`config.mk`:
```
export PLATFORM = asap7
export DESIGN_NAME = buffer_read_ctrl_flat
export DESIGN_NICKNAME = d
export VERILOG_FILES = /design/src/rtl/buffer_read_ctrl_if.sv /design/src/rtl/buffer_read_ctrl.sv /design/src/flat_wrapper.sv
export SDC_FILE = /design/constraint.sdc
export NUM_CORES = 1
export LEC_CHECK = 0
export ABC_CLOCK_PERIOD_IN_PS = 570
export BUFFER_PORTS_ARGS = -buffer_cell BUFx2_ASAP7_75t_R
export CELL_PAD_IN_SITES_DETAIL_PLACEMENT = 0
export CELL_PAD_IN_SITES_GLOBAL_PLACEMENT = 1
export CORE_UTILIZATION = 40
export CORNER = WC
export CTS_BUF_LIST = BUFx8_ASAP7_75t_R
export DETAILED_ROUTE_END_ITERATION = 8
export PLACE_DENSITY_LB_ADDON = 0.15
export SYNTH_ARGS = -nofsm -noshare
export SYNTH_HDL_FRONTEND = slang
export SYNTH_SLANG_ARGS = --single-unit
```
`constraint.sdc`:
```
# times in ps, capacitances in fF
create_clock -name clock -period 570 [get_ports clock]
set_input_delay 85.5 -clock clock [delete_from_list [all_inputs] [get_ports clock]]
set_output_delay 85.5 -clock clock [all_outputs]
set_load 3 [all_outputs]
```
`src/rtl/buffer_read_ctrl_if.sv`:
```
// Handshake/bus bundle between the raw-hits fence buffer readout controller
// and its neighbours (sequencer, fence queue writer, raw-hits RAM).
interface buffer_read_ctrl_if #(
    parameter int MXTBIN   = 5,
    parameter int RAM_ADRB = 11,
    parameter int MXBADR   = 11,
    parameter int MXBDATA  = 32
);
    // Sequencer / fence queue side
    logic [MXTBIN-1:0]   fifo_tbins;
    logic [MXTBIN-1:0]   fifo_pretrig;
    logic                rd_start;
    logic                buf_q_empty;
    logic [MXBADR-1:0]   buf_queue_adr;
    logic [MXBDATA-1:0]  buf_queue_data;

    // RAM read port and readout status
    logic                fifo_ren;
    logic [RAM_ADRB-1:0] fifo_radr;
    logic                rd_valid;
    logic [MXTBIN-1:0]   rd_tbin;
    logic [MXBDATA-1:0]  rd_event_data;
    logic                rd_busy;
    logic                rd_done;
    logic                buf_pop;
    logic [MXBADR-1:0]   buf_pop_adr;
    logic                rd_start_err;

    // Controller view
    modport slave (
        input  fifo_tbins, fifo_pretrig, rd_start, buf_q_empty, buf_queue_adr, buf_queue_data,
        output fifo_ren, fifo_radr, rd_valid, rd_tbin, rd_event_data, rd_busy, rd_done,
               buf_pop, buf_pop_adr, rd_start_err
    );

    // Requester / environment view
    modport master (
        output fifo_tbins, fifo_pretrig, rd_start, buf_q_empty, buf_queue_adr, buf_queue_data,
        input  fifo_ren, fifo_radr, rd_valid, rd_tbin, rd_event_data, rd_busy, rd_done,
               buf_pop, buf_pop_adr, rd_start_err
    );
endinterface

```
`src/rtl/buffer_read_ctrl.sv`:
```
// Readout controller for the raw-hits fence buffer: takes the head fence on a
// sequencer request, sweeps the programmed tbins through the RAM read port with
// latency-aligned valid/tbin tags, then releases the fence.
module buffer_read_ctrl #(
    parameter int MXTBIN          = 5,
    parameter int RAM_ADRB        = 11,
    parameter int MXBADR          = 11,
    parameter int MXBDATA         = 32,
    parameter int READ_ADR_OFFSET = 6,
    parameter int RAM_LATENCY     = 2
) (
    input  logic              clock,
    input  logic              ttc_resync,
    buffer_read_ctrl_if.slave bus
);
    localparam int DRAIN_W = (RAM_LATENCY < 2) ? 1 : $clog2(RAM_LATENCY + 1);

    typedef enum logic [2:0] {
        S_IDLE   = 3'd0,
        S_LATCH  = 3'd1,
        S_READ   = 3'd2,
        S_DRAIN  = 3'd3,
        S_POP    = 3'd4,
        S_SETTLE = 3'd5
    } state_t;

    state_t               state_q, state_d;
    logic [MXTBIN-1:0]    tbins_q;
    logic [MXTBIN-1:0]    tbin_q;
    logic [RAM_ADRB-1:0]  start_adr_q;
    logic [MXBADR-1:0]    pop_adr_q;
    logic [MXBADR-1:0]    last_pop_q;
    logic [MXBDATA-1:0]   event_data_q;
    logic [RAM_ADRB-1:0]  radr_hold_q;
    logic [DRAIN_W-1:0]   drain_q;
    logic                 err_q;
    logic [RAM_LATENCY-1:0] valid_sr_q;
    logic [MXTBIN-1:0]    tbin_sr_q [RAM_LATENCY];

    logic                 read_last;
    logic                 drain_last;
    logic [RAM_ADRB-1:0]  cur_radr;

    assign read_last  = (tbin_q == (tbins_q - MXTBIN'(1)));
    assign drain_last = (drain_q == DRAIN_W'(RAM_LATENCY - 1));
    assign cur_radr   = start_adr_q + RAM_ADRB'(tbin_q);

    // State register; resync aborts any event in flight without a pop
    always_ff @(posedge clock or posedge ttc_resync) begin
        if (ttc_resync) state_q <= S_IDLE;
        else            state_q <= state_d;
    end

    // Next-state: one event at a time, requests outside idle are dropped
    always_comb begin
        state_d = state_q;
        case (state_q)
            S_IDLE:   if (bus.rd_start && !bus.buf_q_empty) state_d = S_LATCH;
            S_LATCH:  state_d = (bus.fifo_tbins == '0) ? S_POP : S_READ;
            S_READ:   if (read_last) state_d = S_DRAIN;
            S_DRAIN:  if (drain_last) state_d = S_POP;
            S_POP:    state_d = S_SETTLE;
            S_SETTLE: state_d = S_IDLE;
            default:  state_d = S_IDLE;
        endcase
    end

    // Outputs decoded from state; address ports hold their last value when idle
    always_comb begin
        bus.fifo_ren    = (state_q == S_READ);
        bus.fifo_radr   = (state_q == S_READ) ? cur_radr : radr_hold_q;
        bus.buf_pop     = (state_q == S_POP);
        bus.rd_done     = (state_q == S_POP);
        bus.buf_pop_adr = (state_q == S_POP) ? pop_adr_q : last_pop_q;
        bus.rd_busy     = (state_q != S_IDLE);
        bus.rd_valid    = valid_sr_q[RAM_LATENCY-1];
        bus.rd_tbin     = tbin_sr_q[RAM_LATENCY-1];
        bus.rd_event_data = event_data_q;
        bus.rd_start_err  = err_q;
    end

    // Event capture, tbin/drain counters and held addresses
    always_ff @(posedge clock or posedge ttc_resync) begin
        if (ttc_resync) begin
            tbins_q      <= '0;
            tbin_q       <= '0;
            start_adr_q  <= '0;
            pop_adr_q    <= '0;
            last_pop_q   <= '0;
            event_data_q <= '0;
            radr_hold_q  <= '0;
            drain_q      <= '0;
        end else begin
            if (state_q == S_LATCH) begin
                tbins_q      <= bus.fifo_tbins;
                tbin_q       <= '0;
                pop_adr_q    <= bus.buf_queue_adr;
                event_data_q <= bus.buf_queue_data;
                // First tbin address wraps around the RAM, no saturation
                start_adr_q  <= RAM_ADRB'(bus.buf_queue_adr) - RAM_ADRB'(READ_ADR_OFFSET)
                                - RAM_ADRB'(bus.fifo_pretrig);
            end
            if (state_q == S_READ) begin
                tbin_q      <= tbin_q + MXTBIN'(1);
                radr_hold_q <= cur_radr;
                drain_q     <= '0;
            end
            if (state_q == S_DRAIN) drain_q <= drain_q + DRAIN_W'(1);
            if (state_q == S_POP)   last_pop_q <= pop_adr_q;
        end
    end

    // Sticky error: request while queue empty or while an event is in progress
    always_ff @(posedge clock or posedge ttc_resync) begin
        if (ttc_resync) err_q <= 1'b0;
        else if (bus.rd_start && (state_q != S_IDLE || bus.buf_q_empty)) err_q <= 1'b1;
    end

    // Delay read enable and tbin tag to line up with RAM data out
    always_ff @(posedge clock or posedge ttc_resync) begin
        if (ttc_resync) begin
            valid_sr_q <= '0;
            for (int i = 0; i < RAM_LATENCY; i++) tbin_sr_q[i] <= '0;
        end else begin
            valid_sr_q[0] <= bus.fifo_ren;
            tbin_sr_q[0]  <= bus.fifo_ren ? tbin_q : '0;
            for (int i = 1; i < RAM_LATENCY; i++) begin
                valid_sr_q[i] <= valid_sr_q[i-1];
                tbin_sr_q[i]  <= tbin_sr_q[i-1];
            end
        end
    end
endmodule

```
`src/flat_wrapper.sv`:
```
// flat-port wrapper written by rule: the top's interface ports become plain ports
module buffer_read_ctrl_flat 
#(
    parameter int MXTBIN          = 5,
    parameter int RAM_ADRB        = 11,
    parameter int MXBADR          = 11,
    parameter int MXBDATA         = 32,
    parameter int READ_ADR_OFFSET = 6,
    parameter int RAM_LATENCY     = 2
)
  (clock, ttc_resync, bus_fifo_tbins, bus_fifo_pretrig, bus_rd_start, bus_buf_q_empty, bus_buf_queue_adr, bus_buf_queue_data, bus_fifo_ren, bus_fifo_radr, bus_rd_valid, bus_rd_tbin, bus_rd_event_data, bus_rd_busy, bus_rd_done, bus_buf_pop, bus_buf_pop_adr, bus_rd_start_err);
  buffer_read_ctrl_if #(.MXTBIN(MXTBIN), .RAM_ADRB(RAM_ADRB), .MXBADR(MXBADR), .MXBDATA(MXBDATA)) bus_i ();
  input  logic clock;
  input  logic ttc_resync;
  input wire logic [$bits(bus_i.fifo_tbins)-1:0] bus_fifo_tbins;
  input wire logic [$bits(bus_i.fifo_pretrig)-1:0] bus_fifo_pretrig;
  input wire logic [$bits(bus_i.rd_start)-1:0] bus_rd_start;
  input wire logic [$bits(bus_i.buf_q_empty)-1:0] bus_buf_q_empty;
  input wire logic [$bits(bus_i.buf_queue_adr)-1:0] bus_buf_queue_adr;
  input wire logic [$bits(bus_i.buf_queue_data)-1:0] bus_buf_queue_data;
  output wire logic [$bits(bus_i.fifo_ren)-1:0] bus_fifo_ren;
  output wire logic [$bits(bus_i.fifo_radr)-1:0] bus_fifo_radr;
  output wire logic [$bits(bus_i.rd_valid)-1:0] bus_rd_valid;
  output wire logic [$bits(bus_i.rd_tbin)-1:0] bus_rd_tbin;
  output wire logic [$bits(bus_i.rd_event_data)-1:0] bus_rd_event_data;
  output wire logic [$bits(bus_i.rd_busy)-1:0] bus_rd_busy;
  output wire logic [$bits(bus_i.rd_done)-1:0] bus_rd_done;
  output wire logic [$bits(bus_i.buf_pop)-1:0] bus_buf_pop;
  output wire logic [$bits(bus_i.buf_pop_adr)-1:0] bus_buf_pop_adr;
  output wire logic [$bits(bus_i.rd_start_err)-1:0] bus_rd_start_err;
  assign bus_i.fifo_tbins = bus_fifo_tbins;
  assign bus_i.fifo_pretrig = bus_fifo_pretrig;
  assign bus_i.rd_start = bus_rd_start;
  assign bus_i.buf_q_empty = bus_buf_q_empty;
  assign bus_i.buf_queue_adr = bus_buf_queue_adr;
  assign bus_i.buf_queue_data = bus_buf_queue_data;
  assign bus_fifo_ren = bus_i.fifo_ren;
  assign bus_fifo_radr = bus_i.fifo_radr;
  assign bus_rd_valid = bus_i.rd_valid;
  assign bus_rd_tbin = bus_i.rd_tbin;
  assign bus_rd_event_data = bus_i.rd_event_data;
  assign bus_rd_busy = bus_i.rd_busy;
  assign bus_rd_done = bus_i.rd_done;
  assign bus_buf_pop = bus_i.buf_pop;
  assign bus_buf_pop_adr = bus_i.buf_pop_adr;
  assign bus_rd_start_err = bus_i.rd_start_err;
  buffer_read_ctrl #(.MXTBIN(MXTBIN), .RAM_ADRB(RAM_ADRB), .MXBADR(MXBADR), .MXBDATA(MXBDATA), .READ_ADR_OFFSET(READ_ADR_OFFSET), .RAM_LATENCY(RAM_LATENCY)) u_core (.clock(clock), .ttc_resync(ttc_resync), .bus(bus_i));
endmodule
```
==> Word-level counts from Yosys, hierarchy flattened <==
Cells that the tools add are included.
Widths: inputs -> output; s select.
{ "op_classes": {"n_addsub": 6, "n_eq_ne": 9, "n_mux": 12, "n_reduce_logical": 10} }
{ "ops": {"columns": ["cell", "count"], "rows": [
  ["$mux 11", 2],
  ["$mux 5", 3],
  ["$pmux 3 s5", 1],
  ["$mux 3", 4],
  ["$add 11x5->11", 1],
  ["$sub 11x3->11 const B", 1],
  ["$sub 11x5->11", 1],
  ["$eq 3x2->1 const B", 2],
  ["$add 5x1->5 const B", 1],
  ["$eq 5x5->1", 1],
  ["$logic_not 5->1", 1],
  ["$sub 5x1->5 const B", 1],
  ["$mux 2", 2],
  ["$ne 2x1->1 const B", 2],
  ["$reduce_bool 2->1", 2],
  ["$eq 3x1->1 const B", 1],
  ["$eq 3x3->1 const B", 1],
  ["$logic_not 3->1", 1],
  ["$reduce_and 3->1", 1],
  ["$reduce_bool 3->1", 1],
  ["$add 2x1->2 const B", 1],
  ["$eq 2x1->1 const B", 1],
  ["$logic_and 1x1->1", 2],
  ["$ne 2x2->1 const B", 1],
  ["2 further kinds", 2]
]} }
{ "word_totals": {"register_bits": 104, "out_inout_bits": 65, "wordCells": 50} }

==> Logic depth before layout (Yosys ltp) <==
Gate-level depths: netlist of run 1.
{ "depth": {"ltp_word": 4, "ltp_mapped": 9} }

==> Worst setup path after synthesis of run 1 <==
OpenSTA, ideal clock, no wires.
{ "synth_path": {"kind": "register to output", "from": "register u_core.tbin_q[1]", "to": "output bus_fifo_radr[8]", "arrival_time_ps": 511.0, "path_slack_ps": -26.5, "path_stages_with_launch": 9, "path_buffers": 0, "path_cell_list": "DFFASRHQNx1 INVx1 FAx1 MAJx2 MAJx2 MAJx2 OR4x1 XOR2x2 AO21x1"} }
{ "synth_via": {"elab_chain_len": 2} }
{ "synth_lines": {"columns": ["element", "line_no", "rtl"], "rows": [
  ["from (decl)", "buffer_read_ctrl.sv:29", "logic [MXTBIN-1:0] tbin_q;"],
  ["from (signal assigned)", "buffer_read_ctrl.sv:104", "tbin_q <= tbin_q + MXTBIN'(1);"],
  ["$add 11x5->11", "buffer_read_ctrl.sv:46", "assign cur_radr = start_adr_q + RAM_ADRB'(tbin_q);"],
  ["$mux 11", "buffer_read_ctrl.sv:71", "bus.fifo_radr = (state_q == S_READ) ? cur_radr : radr_hold_q;"],
  ["to (decl)", "flat_wrapper.sv:22", "output wire logic [$bits(bus_i.fifo_radr)-1:0] bus_fifo_radr;"]
]} }
No other way between the ends.

==> Final worst setup path of run 1 <==
{ "layout_path": {"from": "register u_core.start_adr_q[0]", "to": "output bus_fifo_radr[8]"} }
{ "layout_via": {"elab_chain_len": 2} }
{ "layout_lines": {"columns": ["element", "line_no", "rtl"], "rows": [
  ["from (decl)", "buffer_read_ctrl.sv:30", "logic [RAM_ADRB-1:0] start_adr_q;"],
  ["from (signal assigned)", "buffer_read_ctrl.sv:100", "start_adr_q <= RAM_ADRB'(bus.buf_queue_adr) - RAM_ADRB'(READ_ADR_OFFSET)"],
  ["$add 11x5->11", "buffer_read_ctrl.sv:46", null],
  ["$mux 11", "buffer_read_ctrl.sv:71", null]
]} }
No other way between the ends.

==> results of run 1 <==
[worst max-delay path, stage by stage, from the launching register on]
cell and delay, ps:
DFFASRHQNx1_ASAP7_75t_R 109, NOR2x2_ASAP7_75t_R 27, FAx1_ASAP7_75t_R 35, MAJx2_ASAP7_75t_R 49, MAJx2_ASAP7_75t_R 45, MAJx2_ASAP7_75t_R 49
OR4x1_ASAP7_75t_R 59, XOR2x2_ASAP7_75t_R 51, AO21x2_ASAP7_75t_R 34, BUFx6f_ASAP7_75t_R 27
[cell families after synthesis]
logic type / after synthesis
compound gates: 137
xor+xnor: 26
fa+ha+maj: 7
buf+inv: 112
flops: 104
other cells: 1
simple gates: 137
[power by group through the flow]
stage	logic, mW	registers [mW]	clock network [mW]
2_1_floorplan	0.391	0.326	0
3_3_place_gp	0.479	0.334	0
3_5_place_dp	0.482	0.335	0
4_1_cts	0.501	0.330	0.113
5_1_grt	0.525	0.334	0.118
6_report	0.498	0.330	0.110
[final cells by class]
type / count / area [sq um] / area share [%]
Multi-Input combinational cell: 307 / 32.9 / 34.0
Tap cell: 102 / 2.97 / 3.07
Clock inverter: 5 / 0.365 / 0.377
Sequential cell: 104 / 39.4 / 40.7
Inverter: 78 / 3.50 / 3.62
Clock buffer: 11 / 1.92 / 1.99
Timing Repair Buffer: 146 / 11.2 / 11.6
Tie cell: 104 / 4.55 / 4.70
[sequential cells by signal, indices dropped and copies added (netlist names), 11 cells and up]
register	cells
u_core.bus.rd_event_data	32
u_core.last_pop_q	11
u_core.pop_adr_q	11
u_core.radr_hold_q	11
u_core.start_adr_q	11
[cell usage after synthesis, types with 3 or more instances]
library cell             count
AND2x2_ASAP7_75t_R          28
AND3x1_ASAP7_75t_R           7
AO21x1_ASAP7_75t_R          22
AO32x1_ASAP7_75t_R           3
AOI21x1_ASAP7_75t_R         16
BUFx2_ASAP7_75t_R           33
DFFASRHQNx1_ASAP7_75t_R    104
INVx1_ASAP7_75t_R           78
MAJx2_ASAP7_75t_R            5
NAND2x1_ASAP7_75t_R         26
NOR2x1_ASAP7_75t_R          18
OA211x2_ASAP7_75t_R          6
OA21x2_ASAP7_75t_R          69
OA31x2_ASAP7_75t_R           3
OAI21x1_ASAP7_75t_R          4
OR2x2_ASAP7_75t_R           37
OR3x1_ASAP7_75t_R           11
OR4x1_ASAP7_75t_R            5
XNOR2x2_ASAP7_75t_R         16
XOR2x2_ASAP7_75t_R           9
[worst paths after layout]
check	start	to	slack, ps
min in group asynchronous	ttc_resync	u_core.bus.rd_event_data[23]	52
min	bus_rd_start	u_core.bus.rd_start_err	38
max	u_core.start_adr_q[0]	bus_fifo_radr[8]	-82
max in group asynchronous	ttc_resync	u_core.tbins_q[4]	359
max reg2reg	u_core.start_adr_q[0]	u_core.radr_hold_q[7]	57
min reg2reg	u_core.tbin_sr_q[6]	u_core.bus.rd_tbin[1]	67
[routing by layer]
layer	vias up	GRT usage (%)	wire length (microns)
M1	2020	-	-
M2	2869	15.6	590
M3	207	14.3	701
M4	91	2.72	92
M5	0	2.94	86
M6	0	0	0
M7	-	0	0
[what timing repair did]
item / in CTS / in global routing
resized for setup: 14 / 3
setup endpoints to repair: 21 / 10
pin swaps: 13 / 3
setup buffers: 7 / 1
[per-stage QoR]
step                      total power [mW]  area [sq um]
final                                0.938          96.8
after global routing                 0.977          96.8
after CTS                            0.944          96.7
after detailed placement             0.816          93.6
after global placement               0.813          93.6
after floorplan                      0.717          82.8
==> impl_table.tex, run 1 <==
\begin{tabular}{lr}
\hline
Metric & Value \\
\hline
\multicolumn{2}{l}{\textbf{Status}} \\
\quad Run status & complete, but fails checks \\
\quad Failing checks & negative setup slack \\
\multicolumn{2}{l}{\textbf{Layout}} \\
\quad Growth of design area from synthesis to finish & 23.8\% \\
\quad Final cell utilization of the core & 50.5\% \\
\quad Most common cell after layout, fill and taps aside & BUFx2\_ASAP7\_75t\_R \\
\quad Most used cells in the layout excluding fill and tap cells & 132 x BUFx2\_ASAP7\_75t\_R, 104 x DFFASRHQNx1\_ASAP7\_75t\_R, 104 x TIEHIx1\_ASAP7\_75t\_R, 74 x INVx1\_ASAP7\_75t\_R, 69 x OA21x2\_ASAP7\_75t\_R \\
\quad Fraction of final layout cells with drive strength greater than 1 & 46.1\% \\
\quad Finished Layout Cells & 857 \\
\quad Number of inserted filler cells in the final layout & 1,052 \\
\quad Nets & 809 \\
\quad Ant. Diodes & 0 \\
\multicolumn{2}{l}{\textbf{Critical path}} \\
\quad Worst Setup Path Type & register to output pin \\
\quad Startpoint Class & register \\
\quad Maximum fanout count along the critical path & 4 \\
\quad Critical path data required time & 485 ps \\
\quad CP Capture Type & output pin \\
\quad Worst Path Arrival & 566 ps \\
\quad Number of cell instances on the worst register-to-register path & 9 \\
\multicolumn{2}{l}{\textbf{STA}} \\
\quad Shortest period the worst path allows & 652 ps \\
\quad Measured slew at the worst slew-check pin & 199 ps \\
\quad Remaining max-slew budget at the tightest pin & 37.9\% \\
\quad Hold violation count in the final report & 0 \\
\quad Post-route setup TNS & -441 ps \\
\quad Worst hold slack after final layout & 38.4 ps \\
\quad Count of pins over their slew limit & 0 \\
\quad Post-layout worst setup margin & -81.8 ps \\
\quad Number of setup violations in the final report & 8 \\
\quad Final period utilization & 114\% \\
\quad Clock skew after layout & 4.85 ps \\
\quad Unrepaired setup endpoints after global routing & true \\
\quad Maximum clock frequency & 1.53 GHz \\
\multicolumn{2}{l}{\textbf{Synth}} \\
\quad Simple-gate share of the synthesized area & 15.7\% \\
\quad Library cell occupying the most area in the post-synthesis netlist & DFFASRHQNx1\_ASAP7\_75t\_R \\
\quad Adder-cell share of the synthesized area & 1.36\% \\
\quad Dominant combinational cell family by area after synthesis & compound AO/OA/AOI/OAI gates \\
\quad Xor-xnor portion of the synthesized cell area & 5.35\% \\
\quad Seq/Total Area, Yosys & 50.4\% \\
\quad Largest cells by area after synthesis & DFFASRHQNx1\_ASAP7\_75t\_R 50\%, OA21x2\_ASAP7\_75t\_R 9.0\%, INVx1\_ASAP7\_75t\_R 4.4\% \\
\quad Average cell area after synthesis & 0.149 sq um \\
\quad Syn Inst Count & 524 \\
\quad Yosys warnings & 1 \\
\quad Number of register bits inferred by synthesis & 104 \\
\quad Fraction of registers with async set/reset & 100\% \\
\quad Yosys top cell area share & 50.4\% \\
\quad Compound-cell area share of the yosys netlist & 19.5\% \\
\quad Count of unique library cells instantiated by Yosys & 38 \\
\quad Mapped cell area & 78.2 sq um \\
\quad Flip-flop cell with the highest count after synthesis & DFFASRHQNx1\_ASAP7\_75t\_R \\
\multicolumn{2}{l}{\textbf{Floorplanning}} \\
\quad I/O pin count & 122 \\
\quad Starting utilization of the core area & 40.8\% \\
\quad Die boundary height & 16.0 microns \\
\quad Die outline width & 16.0 microns \\
\quad Placement row count & 51 \\
\quad Total core area & 192 sq um \\
\quad Overall die area & 255 sq um \\
\multicolumn{2}{l}{\textbf{Power and ir drop}} \\
\quad Power Internal & 593 uW \\
\quad Static Leak & 902 nW \\
\quad Relative contribution of sequential cells to total power & 35.1\% \\
\quad Switching portion of total power & 36.7\% \\
\quad Clk pwr share & 11.7\% \\
\quad Power density relative to cell area & 9690 nW/um\^{}2 \\
\quad Psw & 344 uW \\
\quad Fraction of power consumed by combinational cells & 53.1\% \\
\quad IR Drop Worst-Case VDD & 2580 uV \\
\multicolumn{2}{l}{\textbf{CTS}} \\
\quad Longest Clk Path Bufs & 2 \\
\quad Num CTS Buffers & 9 \\
\quad Clock tree sinks & 104 \\
\quad H-tree lvl count & 3 \\
\quad Clock root cell & BUFx8\_ASAP7\_75t\_R \\
\quad Hold-fix buffers, CTS & 0 \\
\quad Clock tree from TritonCTS & built \\
\quad Latest clock arrival within the worst-skew pair & 79 ps \\
\quad Clock slew at reported path FFs & 28 ps \\
\multicolumn{2}{l}{\textbf{Min path}} \\
\quad Cells on Worst Hold Path & 2 \\
\quad Type of the most critical hold path & input port to register \\
\multicolumn{2}{l}{\textbf{Placed design}} \\
\quad Pre-CTS setup slack & -18.5 ps \\
\quad Port Buf Inserts & 121 \\
\quad Number of cells after detailed placement & 834 \\
\quad Final weighted congestion of routability-driven global placement & 0.541 \\
\quad HPWL Detailed & 1110 microns \\
\multicolumn{2}{l}{\textbf{Route}} \\
\quad Remaining antenna violation count after routing & 0 \\
\quad Initial drt markers & 71 \\
\quad Via density & 6.05 \\
\quad Number of DRC violations after detailed routing & 0 \\
\quad Number of detailed-routing iterations run before antenna repair & 3 \\
\quad Via count & 5,187 \\
\quad Total length of routed wires & 1470 microns \\
\quad Average routed wire per standard cell & 1.72 microns \\
\multicolumn{2}{l}{\textbf{Global route}} \\
\quad Overall Global Routing Usage & 7.23\% \\
\quad Largest net degree at the start of global routing & 57 \\
\quad Number of global-route vias before repair & 5,163 \\
\quad Overall overflow remaining after global route & 0 \\
\quad Global-route wire length before repair & 2450 microns \\
\multicolumn{2}{l}{\textbf{Flow run}} \\
\quad Max-cap check violation count & 0 \\
\hline
\end{tabular}
Power figures use the tool's default switching activity.
==> run 2, diff against run 1 <==
--- a/config.mk
+++ b/config.mk
@@ -9,11 +9,13 @@
 export BUFFER_PORTS_ARGS = -buffer_cell BUFx2_ASAP7_75t_R
 export CELL_PAD_IN_SITES_DETAIL_PLACEMENT = 0
 export CELL_PAD_IN_SITES_GLOBAL_PLACEMENT = 1
+export CORE_MARGIN = 1.2
 export CORE_UTILIZATION = 40
 export CORNER = WC
 export CTS_BUF_LIST = BUFx8_ASAP7_75t_R
 export DETAILED_ROUTE_END_ITERATION = 8
 export PLACE_DENSITY_LB_ADDON = 0.15
+export REMOVE_ABC_BUFFERS = 1
 export SYNTH_ARGS = -nofsm -noshare
 export SYNTH_HDL_FRONTEND = slang
 export SYNTH_SLANG_ARGS = --single-unit
==> run 2 against run 1 <==
Compared with the run above: the flow still finishes with violations (negative setup slack); maximum frequency shrank 0.95%; clock power grew 6%; wire length grew 8.6%; critical path depth is the same; power grew 0.99%; sequential cell count is the same; sequential power is essentially flat; critical endpoint unchanged; largest cell class unchanged.
==> impl_table.tex, run 2 (synthesized netlist as in run 1, its figures left out) <==
\begin{tabular}{lr}
\hline
Metric & Value \\
\hline
\multicolumn{2}{l}{\textbf{Layout}} \\
\quad Most common cell after layout, fill and taps aside & BUFx2\_ASAP7\_75t\_R \\
\quad Nets & 813 \\
\quad Footprint of the flip-flops and latches & 39.4 sq um \\
\quad Max FFs per register & 32 \\
\quad Ant. Diodes & 0 \\
\quad Multi-input gate area in the final layout & 32.8 sq um \\
\quad Growth of design area from synthesis to finish & 24.7\% \\
\quad Number of inserted filler cells in the final layout & 1,030 \\
\quad Fraction of final layout cells with drive strength greater than 1 & 46.0\% \\
\quad Final instance area & 97.5 sq um \\
\quad Final cell utilization of the core & 50.8\% \\
\quad Most used cells in the layout excluding fill and tap cells & 137 x BUFx2\_ASAP7\_75t\_R, 104 x DFFASRHQNx1\_ASAP7\_75t\_R, 104 x TIEHIx1\_ASAP7\_75t\_R, 74 x INVx1\_ASAP7\_75t\_R, 69 x OA21x2\_ASAP7\_75t\_R \\
\multicolumn{2}{l}{\textbf{Critical path}} \\
\quad Maximum fanout count along the critical path & 4 \\
\quad Worst Setup Path Type & register to output pin \\
\quad CP Capture Type & output pin \\
\quad Crit path max-delay cell type & DFFASRHQNx1\_ASAP7\_75t\_R \\
\quad Cell mode on critical path & MAJx2\_ASAP7\_75t\_R \\
\quad Worst Path Arrival & 573 ps \\
\quad Largest incremental delay on the critical path & 100 ps \\
\quad Startpoint Class & register \\
\quad Critical path data required time & 485 ps \\
\quad Top Family by Delay on Critical Path & adder cells \\
\quad Worst path cell trace & NOR2x1 -> FAx1 -> MAJx2 -> MAJx2 -> MAJx2 -> OR4x1 -> XOR2x2 -> AO21x1 -> BUFx3 \\
\quad Buffering stage count on the worst path with inverters included & 1 \\
\multicolumn{2}{l}{\textbf{STA}} \\
\quad Final period utilization & 115\% \\
\quad Remaining max-slew budget at the tightest pin & 33.3\% \\
\quad Worst hold slack after final layout & 36.2 ps \\
\quad Hold violation count in the final report & 0 \\
\quad Post-layout worst setup margin & -88.0 ps \\
\quad Clock skew after layout & 5.43 ps \\
\quad Count of pins over their slew limit & 0 \\
\quad Maximum clock frequency & 1.52 GHz \\
\quad Measured slew at the worst slew-check pin & 214 ps \\
\quad Shortest period the worst path allows & 658 ps \\
\quad Number of setup violations in the final report & 7 \\
\quad Unrepaired setup endpoints after global routing & true \\
\quad Post-route setup TNS & -434 ps \\
\multicolumn{2}{l}{\textbf{CTS}} \\
\quad Latest clock arrival within the worst-skew pair & 81 ps \\
\quad Clock tree from TritonCTS & built \\
\quad H-tree lvl count & 3 \\
\quad Num CTS Buffers & 9 \\
\quad Clock root cell & BUFx8\_ASAP7\_75t\_R \\
\quad Clock tree sinks & 104 \\
\quad Hold-fix buffers, CTS & 0 \\
\quad Longest Clk Path Bufs & 2 \\
\quad Clock slew at reported path FFs & 31 ps \\
\multicolumn{2}{l}{\textbf{Status}} \\
\quad Failing checks & negative setup slack \\
\quad Run status & complete, but fails checks \\
\multicolumn{2}{l}{\textbf{Global route}} \\
\quad Overall overflow remaining after global route & 0 \\
\quad Overall Global Routing Usage & 7.41\% \\
\quad Number of global-route vias before repair & 5,208 \\
\quad GR Layer Usage M3 & 14.8\% \\
\quad M4 track demand over resource & 2.90\% \\
\quad Global-route wire length before repair & 2580 microns \\
\quad M2 Use GR & 16.7\% \\
\quad Most Used Layer, Global Route & M2 \\
\quad Largest net degree at the start of global routing & 60 \\
\multicolumn{2}{l}{\textbf{Power and ir drop}} \\
\quad Static Leak & 906 nW \\
\quad Power density relative to cell area & 9720 nW/um\^{}2 \\
\quad Switching portion of total power & 37.8\% \\
\quad Overall power consumption & 947 uW \\
\quad Clk pwr share & 12.4\% \\
\quad IR Drop Worst-Case VDD & 2680 uV \\
\quad Psw & 359 uW \\
\quad Power Internal & 588 uW \\
\quad Relative contribution of sequential cells to total power & 34.7\% \\
\quad Fraction of power consumed by combinational cells & 53.0\% \\
\multicolumn{2}{l}{\textbf{Route}} \\
\quad Number of DRC violations after detailed routing & 0 \\
\quad Total length of routed wires & 1600 microns \\
\quad Via count & 5,374 \\
\quad Remaining antenna violation count after routing & 0 \\
\quad Initial drt markers & 73 \\
\quad Number of detailed-routing iterations run before antenna repair & 4 \\
\quad Via density & 6.24 \\
\quad Average routed wire per standard cell & 1.85 microns \\
\multicolumn{2}{l}{\textbf{Floorplanning}} \\
\quad Overall die area & 268 sq um \\
\quad Die outline width & 16.4 microns \\
\quad Starting utilization of the core area & 40.8\% \\
\quad Die boundary height & 16.4 microns \\
\quad Total core area & 192 sq um \\
\quad I/O pin count & 122 \\
\quad Placement row count & 51 \\
\multicolumn{2}{l}{\textbf{Placed design}} \\
\quad HPWL Detailed & 1220 microns \\
\quad Port Buf Inserts & 121 \\
\quad Standard cell area after detailed placement & 93.9 sq um \\
\quad Final weighted congestion of routability-driven global placement & 0.556 \\
\multicolumn{2}{l}{\textbf{Min path}} \\
\quad Type of the most critical hold path & input port to register \\
\multicolumn{2}{l}{\textbf{Flow run}} \\
\quad Max-cap check violation count & 0 \\
\hline
\end{tabular}
run 2: final cells by class:
type	instances	area share [%]
Sequential cell	104	40.4
Multi-Input combinational cell	307	33.6
Timing Repair Buffer	150	11.7
Tie cell	104	4.67
Inverter	78	3.59
Tap cell	102	3.05
Clock buffer	9	1.62
Clock inverter	7	1.32
run 2: power by group through the flow:
stage / clock network, mW / logic, mW / registers (mW)
finish: 0.117 / 0.502 / 0.328
global route: 0.125 / 0.529 / 0.334
CTS: 0.120 / 0.505 / 0.329
detailed placement: 0 / 0.492 / 0.333
global placement: 0 / 0.488 / 0.332
floorplan: 0 / 0.375 / 0.332
run 2: through the flow:
stage,setup slack [ps],std cells
4_1_cts,-103,860
6_report,-88.0,861
5_1_grt,-108,861
3_5_place_dp,-15.4,839
2_1_floorplan,-133,593
3_3_place_gp,-13.5,839
run 2: worst register-to-register path, stage by stage, from the launching register on:
cell,delay (ps)
DFFASRHQNx1_ASAP7_75t_R,100
NOR2x1_ASAP7_75t_R,33
FAx1_ASAP7_75t_R,41
MAJx2_ASAP7_75t_R,52
MAJx2_ASAP7_75t_R,44
MAJx2_ASAP7_75t_R,49
OR4x1_ASAP7_75t_R,57
XOR2x2_ASAP7_75t_R,51
AO21x1_ASAP7_75t_R,32
BUFx2_ASAP7_75t_R,29
run 2: final timing paths:
path / start / to / slack, ps / depth (start not counted)
hold reg to reg: u_core.tbin_sr_q[6] / u_core.bus.rd_tbin[1] / 64 / 1
setup reg to reg: u_core.start_adr_q[0] / u_core.radr_hold_q[8] / 54 / 9
setup / recovery: u_core.start_adr_q[0] / bus_fifo_radr[8] / -88 / 9
min in group asynchronous: ttc_resync / u_core.bus.rd_event_data[28] / 52 / 2
hold / removal: bus_rd_start / u_core.bus.rd_start_err / 36 / 2
max in group asynchronous: ttc_resync / u_core.pop_adr_q[4] / 356 / 3
run 2: what timing repair did:
| item | in CTS | in global routing |
|---|---|---|
| cloned | 0 | 0 |
| resized for setup | 11 | 3 |
| setup buffers | 5 | 1 |
| endpoints found under the hold margin | 0 | 0 |
| setup endpoints to repair | 11 | 20 |
| pin swaps | 8 | 10 |
run 2: metal layers:
layer | routed length (microns) | vias to the layer above
M1 | - | 2028
M2 | 609 | 2972
M3 | 775 | 294
M4 | 135 | 80
M5 | 76 | 0
M6 | 0 | 0
M7 | 0 | -
==> run 3, diff against run 2 <==
--- a/config.mk
+++ b/config.mk
@@ -7,10 +7,10 @@
 export LEC_CHECK = 0
 export ABC_CLOCK_PERIOD_IN_PS = 570
 export BUFFER_PORTS_ARGS = -buffer_cell BUFx2_ASAP7_75t_R
-export CELL_PAD_IN_SITES_DETAIL_PLACEMENT = 0
-export CELL_PAD_IN_SITES_GLOBAL_PLACEMENT = 1
+export CELL_PAD_IN_SITES_DETAIL_PLACEMENT = 1
+export CELL_PAD_IN_SITES_GLOBAL_PLACEMENT = 2
 export CORE_MARGIN = 1.2
-export CORE_UTILIZATION = 40
+export CORE_UTILIZATION = 35
 export CORNER = WC
 export CTS_BUF_LIST = BUFx8_ASAP7_75t_R
 export DETAILED_ROUTE_END_ITERATION = 8
==> run 3 against run 2 <==
Compared with the run above: core utilization is 5.8 points lower; combinational power increased by 2%; global-route usage decreased by 0.50 points; wire length increased by 5.3%; the flow still finishes with violations (negative setup slack); final cell count grew 0.81%; critical endpoint unchanged; setup slack worse by 4.4 ps; clock-buffer cell count is the same; non-clock buffer count rose by 1; critical path type unchanged.
==> impl_table.tex, run 3 (synthesized netlist as in run 1, its figures left out) <==
\begin{tabular}{lr}
\hline
Metric & Value \\
\hline
\multicolumn{2}{l}{\textbf{Layout}} \\
\quad Final instance area & 97.9 sq um \\
\quad Max FFs per register & 32 \\
\quad Most common cell after layout, fill and taps aside & BUFx2\_ASAP7\_75t\_R \\
\quad Growth of design area from synthesis to finish & 25.2\% \\
\quad Fraction of final layout cells with drive strength greater than 1 & 45.9\% \\
\quad Most used cells in the layout excluding fill and tap cells & 134 x BUFx2\_ASAP7\_75t\_R, 104 x DFFASRHQNx1\_ASAP7\_75t\_R, 104 x TIEHIx1\_ASAP7\_75t\_R, 75 x INVx1\_ASAP7\_75t\_R, 69 x OA21x2\_ASAP7\_75t\_R \\
\quad Finished Layout Cells & 868 \\
\quad Nets & 814 \\
\quad Ant. Diodes & 0 \\
\multicolumn{2}{l}{\textbf{Critical path}} \\
\quad Maximum fanout count along the critical path & 4 \\
\quad Critical path data required time & 485 ps \\
\quad Worst Setup Path Type & register to output pin \\
\quad CP Capture Type & output pin \\
\quad Startpoint Class & register \\
\quad Worst Path Arrival & 577 ps \\
\multicolumn{2}{l}{\textbf{Route}} \\
\quad Initial drt markers & 108 \\
\quad Remaining antenna violation count after routing & 0 \\
\quad Via count & 5,373 \\
\quad Average routed wire per standard cell & 1.94 microns \\
\quad Number of DRC violations after detailed routing & 0 \\
\quad Number of detailed-routing iterations run before antenna repair & 3 \\
\quad Via density & 6.19 \\
\quad Total length of routed wires & 1680 microns \\
\multicolumn{2}{l}{\textbf{Floorplanning}} \\
\quad Starting utilization of the core area & 36.0\% \\
\quad Total core area & 217 sq um \\
\quad I/O pin count & 122 \\
\quad Die boundary height & 17.3 microns \\
\quad Overall die area & 301 sq um \\
\quad Die outline width & 17.3 microns \\
\quad Placement row count & 54 \\
\multicolumn{2}{l}{\textbf{STA}} \\
\quad Clock skew after layout & 5.27 ps \\
\quad Maximum clock frequency & 1.51 GHz \\
\quad Post-layout worst setup margin & -92.4 ps \\
\quad Final period utilization & 116\% \\
\quad Post-route setup TNS & -457 ps \\
\quad Remaining max-slew budget at the tightest pin & 32.7\% \\
\quad Number of setup violations in the final report & 8 \\
\quad Measured slew at the worst slew-check pin & 215 ps \\
\quad Hold violation count in the final report & 0 \\
\quad Shortest period the worst path allows & 662 ps \\
\quad Count of pins over their slew limit & 0 \\
\quad Unrepaired setup endpoints after global routing & true \\
\multicolumn{2}{l}{\textbf{Global route}} \\
\quad GR Layer Usage M3 & 13.9\% \\
\quad Overall Global Routing Usage & 6.92\% \\
\quad Global-route wire length before repair & 2710 microns \\
\quad Overall overflow remaining after global route & 0 \\
\quad Most Used Layer, Global Route & M2 \\
\quad Number of global-route vias before repair & 5,315 \\
\quad Largest net degree at the start of global routing & 60 \\
\quad M4 track demand over resource & 2.28\% \\
\quad M2 Use GR & 15.5\% \\
\multicolumn{2}{l}{\textbf{Placed design}} \\
\quad Final weighted congestion of routability-driven global placement & 0.538 \\
\quad Number of cells after detailed placement & 840 \\
\quad Standard cell area after detailed placement & 93.7 sq um \\
\quad Port Buf Inserts & 121 \\
\quad HPWL Detailed & 1270 microns \\
\multicolumn{2}{l}{\textbf{CTS}} \\
\quad Clock tree from TritonCTS & built \\
\quad Latest clock arrival within the worst-skew pair & 80 ps \\
\quad Num CTS Buffers & 9 \\
\quad H-tree lvl count & 3 \\
\quad Clock slew at reported path FFs & 31 ps \\
\quad Longest Clk Path Bufs & 2 \\
\quad Clock root cell & BUFx8\_ASAP7\_75t\_R \\
\quad Clock tree sinks & 104 \\
\multicolumn{2}{l}{\textbf{Power and ir drop}} \\
\quad Overall power consumption & 953 uW \\
\quad Clk pwr share & 12.0\% \\
\quad Power density relative to cell area & 9730 nW/um\^{}2 \\
\quad Relative contribution of sequential cells to total power & 34.5\% \\
\quad Power Internal & 592 uW \\
\quad Psw & 360 uW \\
\quad IR Drop Worst-Case VDD & 2120 uV \\
\quad Static Leak & 906 nW \\
\quad Fraction of power consumed by combinational cells & 53.6\% \\
\quad Switching portion of total power & 37.7\% \\
\multicolumn{2}{l}{\textbf{Min path}} \\
\quad Type of the most critical hold path & input port to register \\
\multicolumn{2}{l}{\textbf{Flow run}} \\
\quad Max-cap check violation count & 0 \\
\multicolumn{2}{l}{\textbf{Status}} \\
\quad Failing checks & negative setup slack \\
\quad Run status & complete, but fails checks \\
\hline
\end{tabular}
[run 3: changes by cell type in the layout (fill, tap and decap cells not counted), sizes merged]
cell     previous run  this run
INV                83        82
BUF               159       160
CKINVDC             2         3
[run 3: final timing paths]
check                                         start                      endpoint  slack [ps]  cells past startpoint
worst max-delay path               u_core.tbin_q[0]              bus_fifo_radr[8]         -92                      9
worst min-delay path                   bus_rd_start       u_core.bus.rd_start_err          36                      2
worst max register to register     u_core.tbin_q[0]         u_core.radr_hold_q[8]          26                     10
worst min register to register  u_core.tbin_sr_q[7]         u_core.bus.rd_tbin[2]          65                      1
max in group asynchronous                ttc_resync  u_core.bus.rd_event_data[24]         352                      3
min in group asynchronous                ttc_resync  u_core.bus.rd_event_data[22]          47                      2
[run 3: worst max-delay path, cell delays in order, from the launching register on]
cell and delay [ps]:
DFFASRHQNx1_ASAP7_75t_R 100, NOR2x1_ASAP7_75t_R 33, FAx1_ASAP7_75t_R 41, MAJx2_ASAP7_75t_R 52, MAJx2_ASAP7_75t_R 46, MAJx2_ASAP7_75t_R 51, OR4x1_ASAP7_75t_R 56, XOR2x2_ASAP7_75t_R 51
AO21x1_ASAP7_75t_R 32, BUFx3_ASAP7_75t_R 34
[run 3: area by class of cell]
class | instances | area [sq um]
tie cells | 104 | 4.55
repair buffers | 151 | 11.6
multi-input cells | 307 | 32.8
inverters | 78 | 3.48
flip-flops and latches | 104 | 39.4
well taps | 108 | 3.15
clock buffers | 9 | 1.57
clock inverters | 7 | 1.37
fillers | 1381 | 119
[run 3: what timing repair did]
| item | CTS | global route |
|---|---|---|
| pin swaps | 8 | 5 |
| hold buffers | 0 | 0 |
| endpoints found under the setup margin | 21 | 8 |
| resized for setup | 9 | 9 |
| setup buffers | 7 | 6 |
[run 3: layer usage]
layer  vias to the layer above  share of wire [%]  routed length [microns]
M4                          87                6.1                      102
M5                           0                4.9                       82
M7                           -                  0                        0
M6                           0                  0                        0
M2                        3049                 40                      675
M1                        2030                  -                        -
M3                         207                 49                      821
[run 3: power groups by stage]
stage	registers, mW	logic, mW	clock network [mW]
finish	0.328	0.510	0.114
CTS	0.329	0.505	0.117
global route	0.333	0.540	0.123
floorplan	0.332	0.375	0
global placement	0.333	0.485	0
detailed placement	0.334	0.489	0
[run 3: through the flow]
step	worst slack (ps)	util [%]	hold WS, ps
after floorplan	-133	-	67.2
after global placement	-17.5	43.1	67.3
after detailed placement	-20.6	43.1	68.2
after CTS	-104	44.8	33.8
after global routing	-111	45.1	33.5
final	-92.4	45.1	36.1
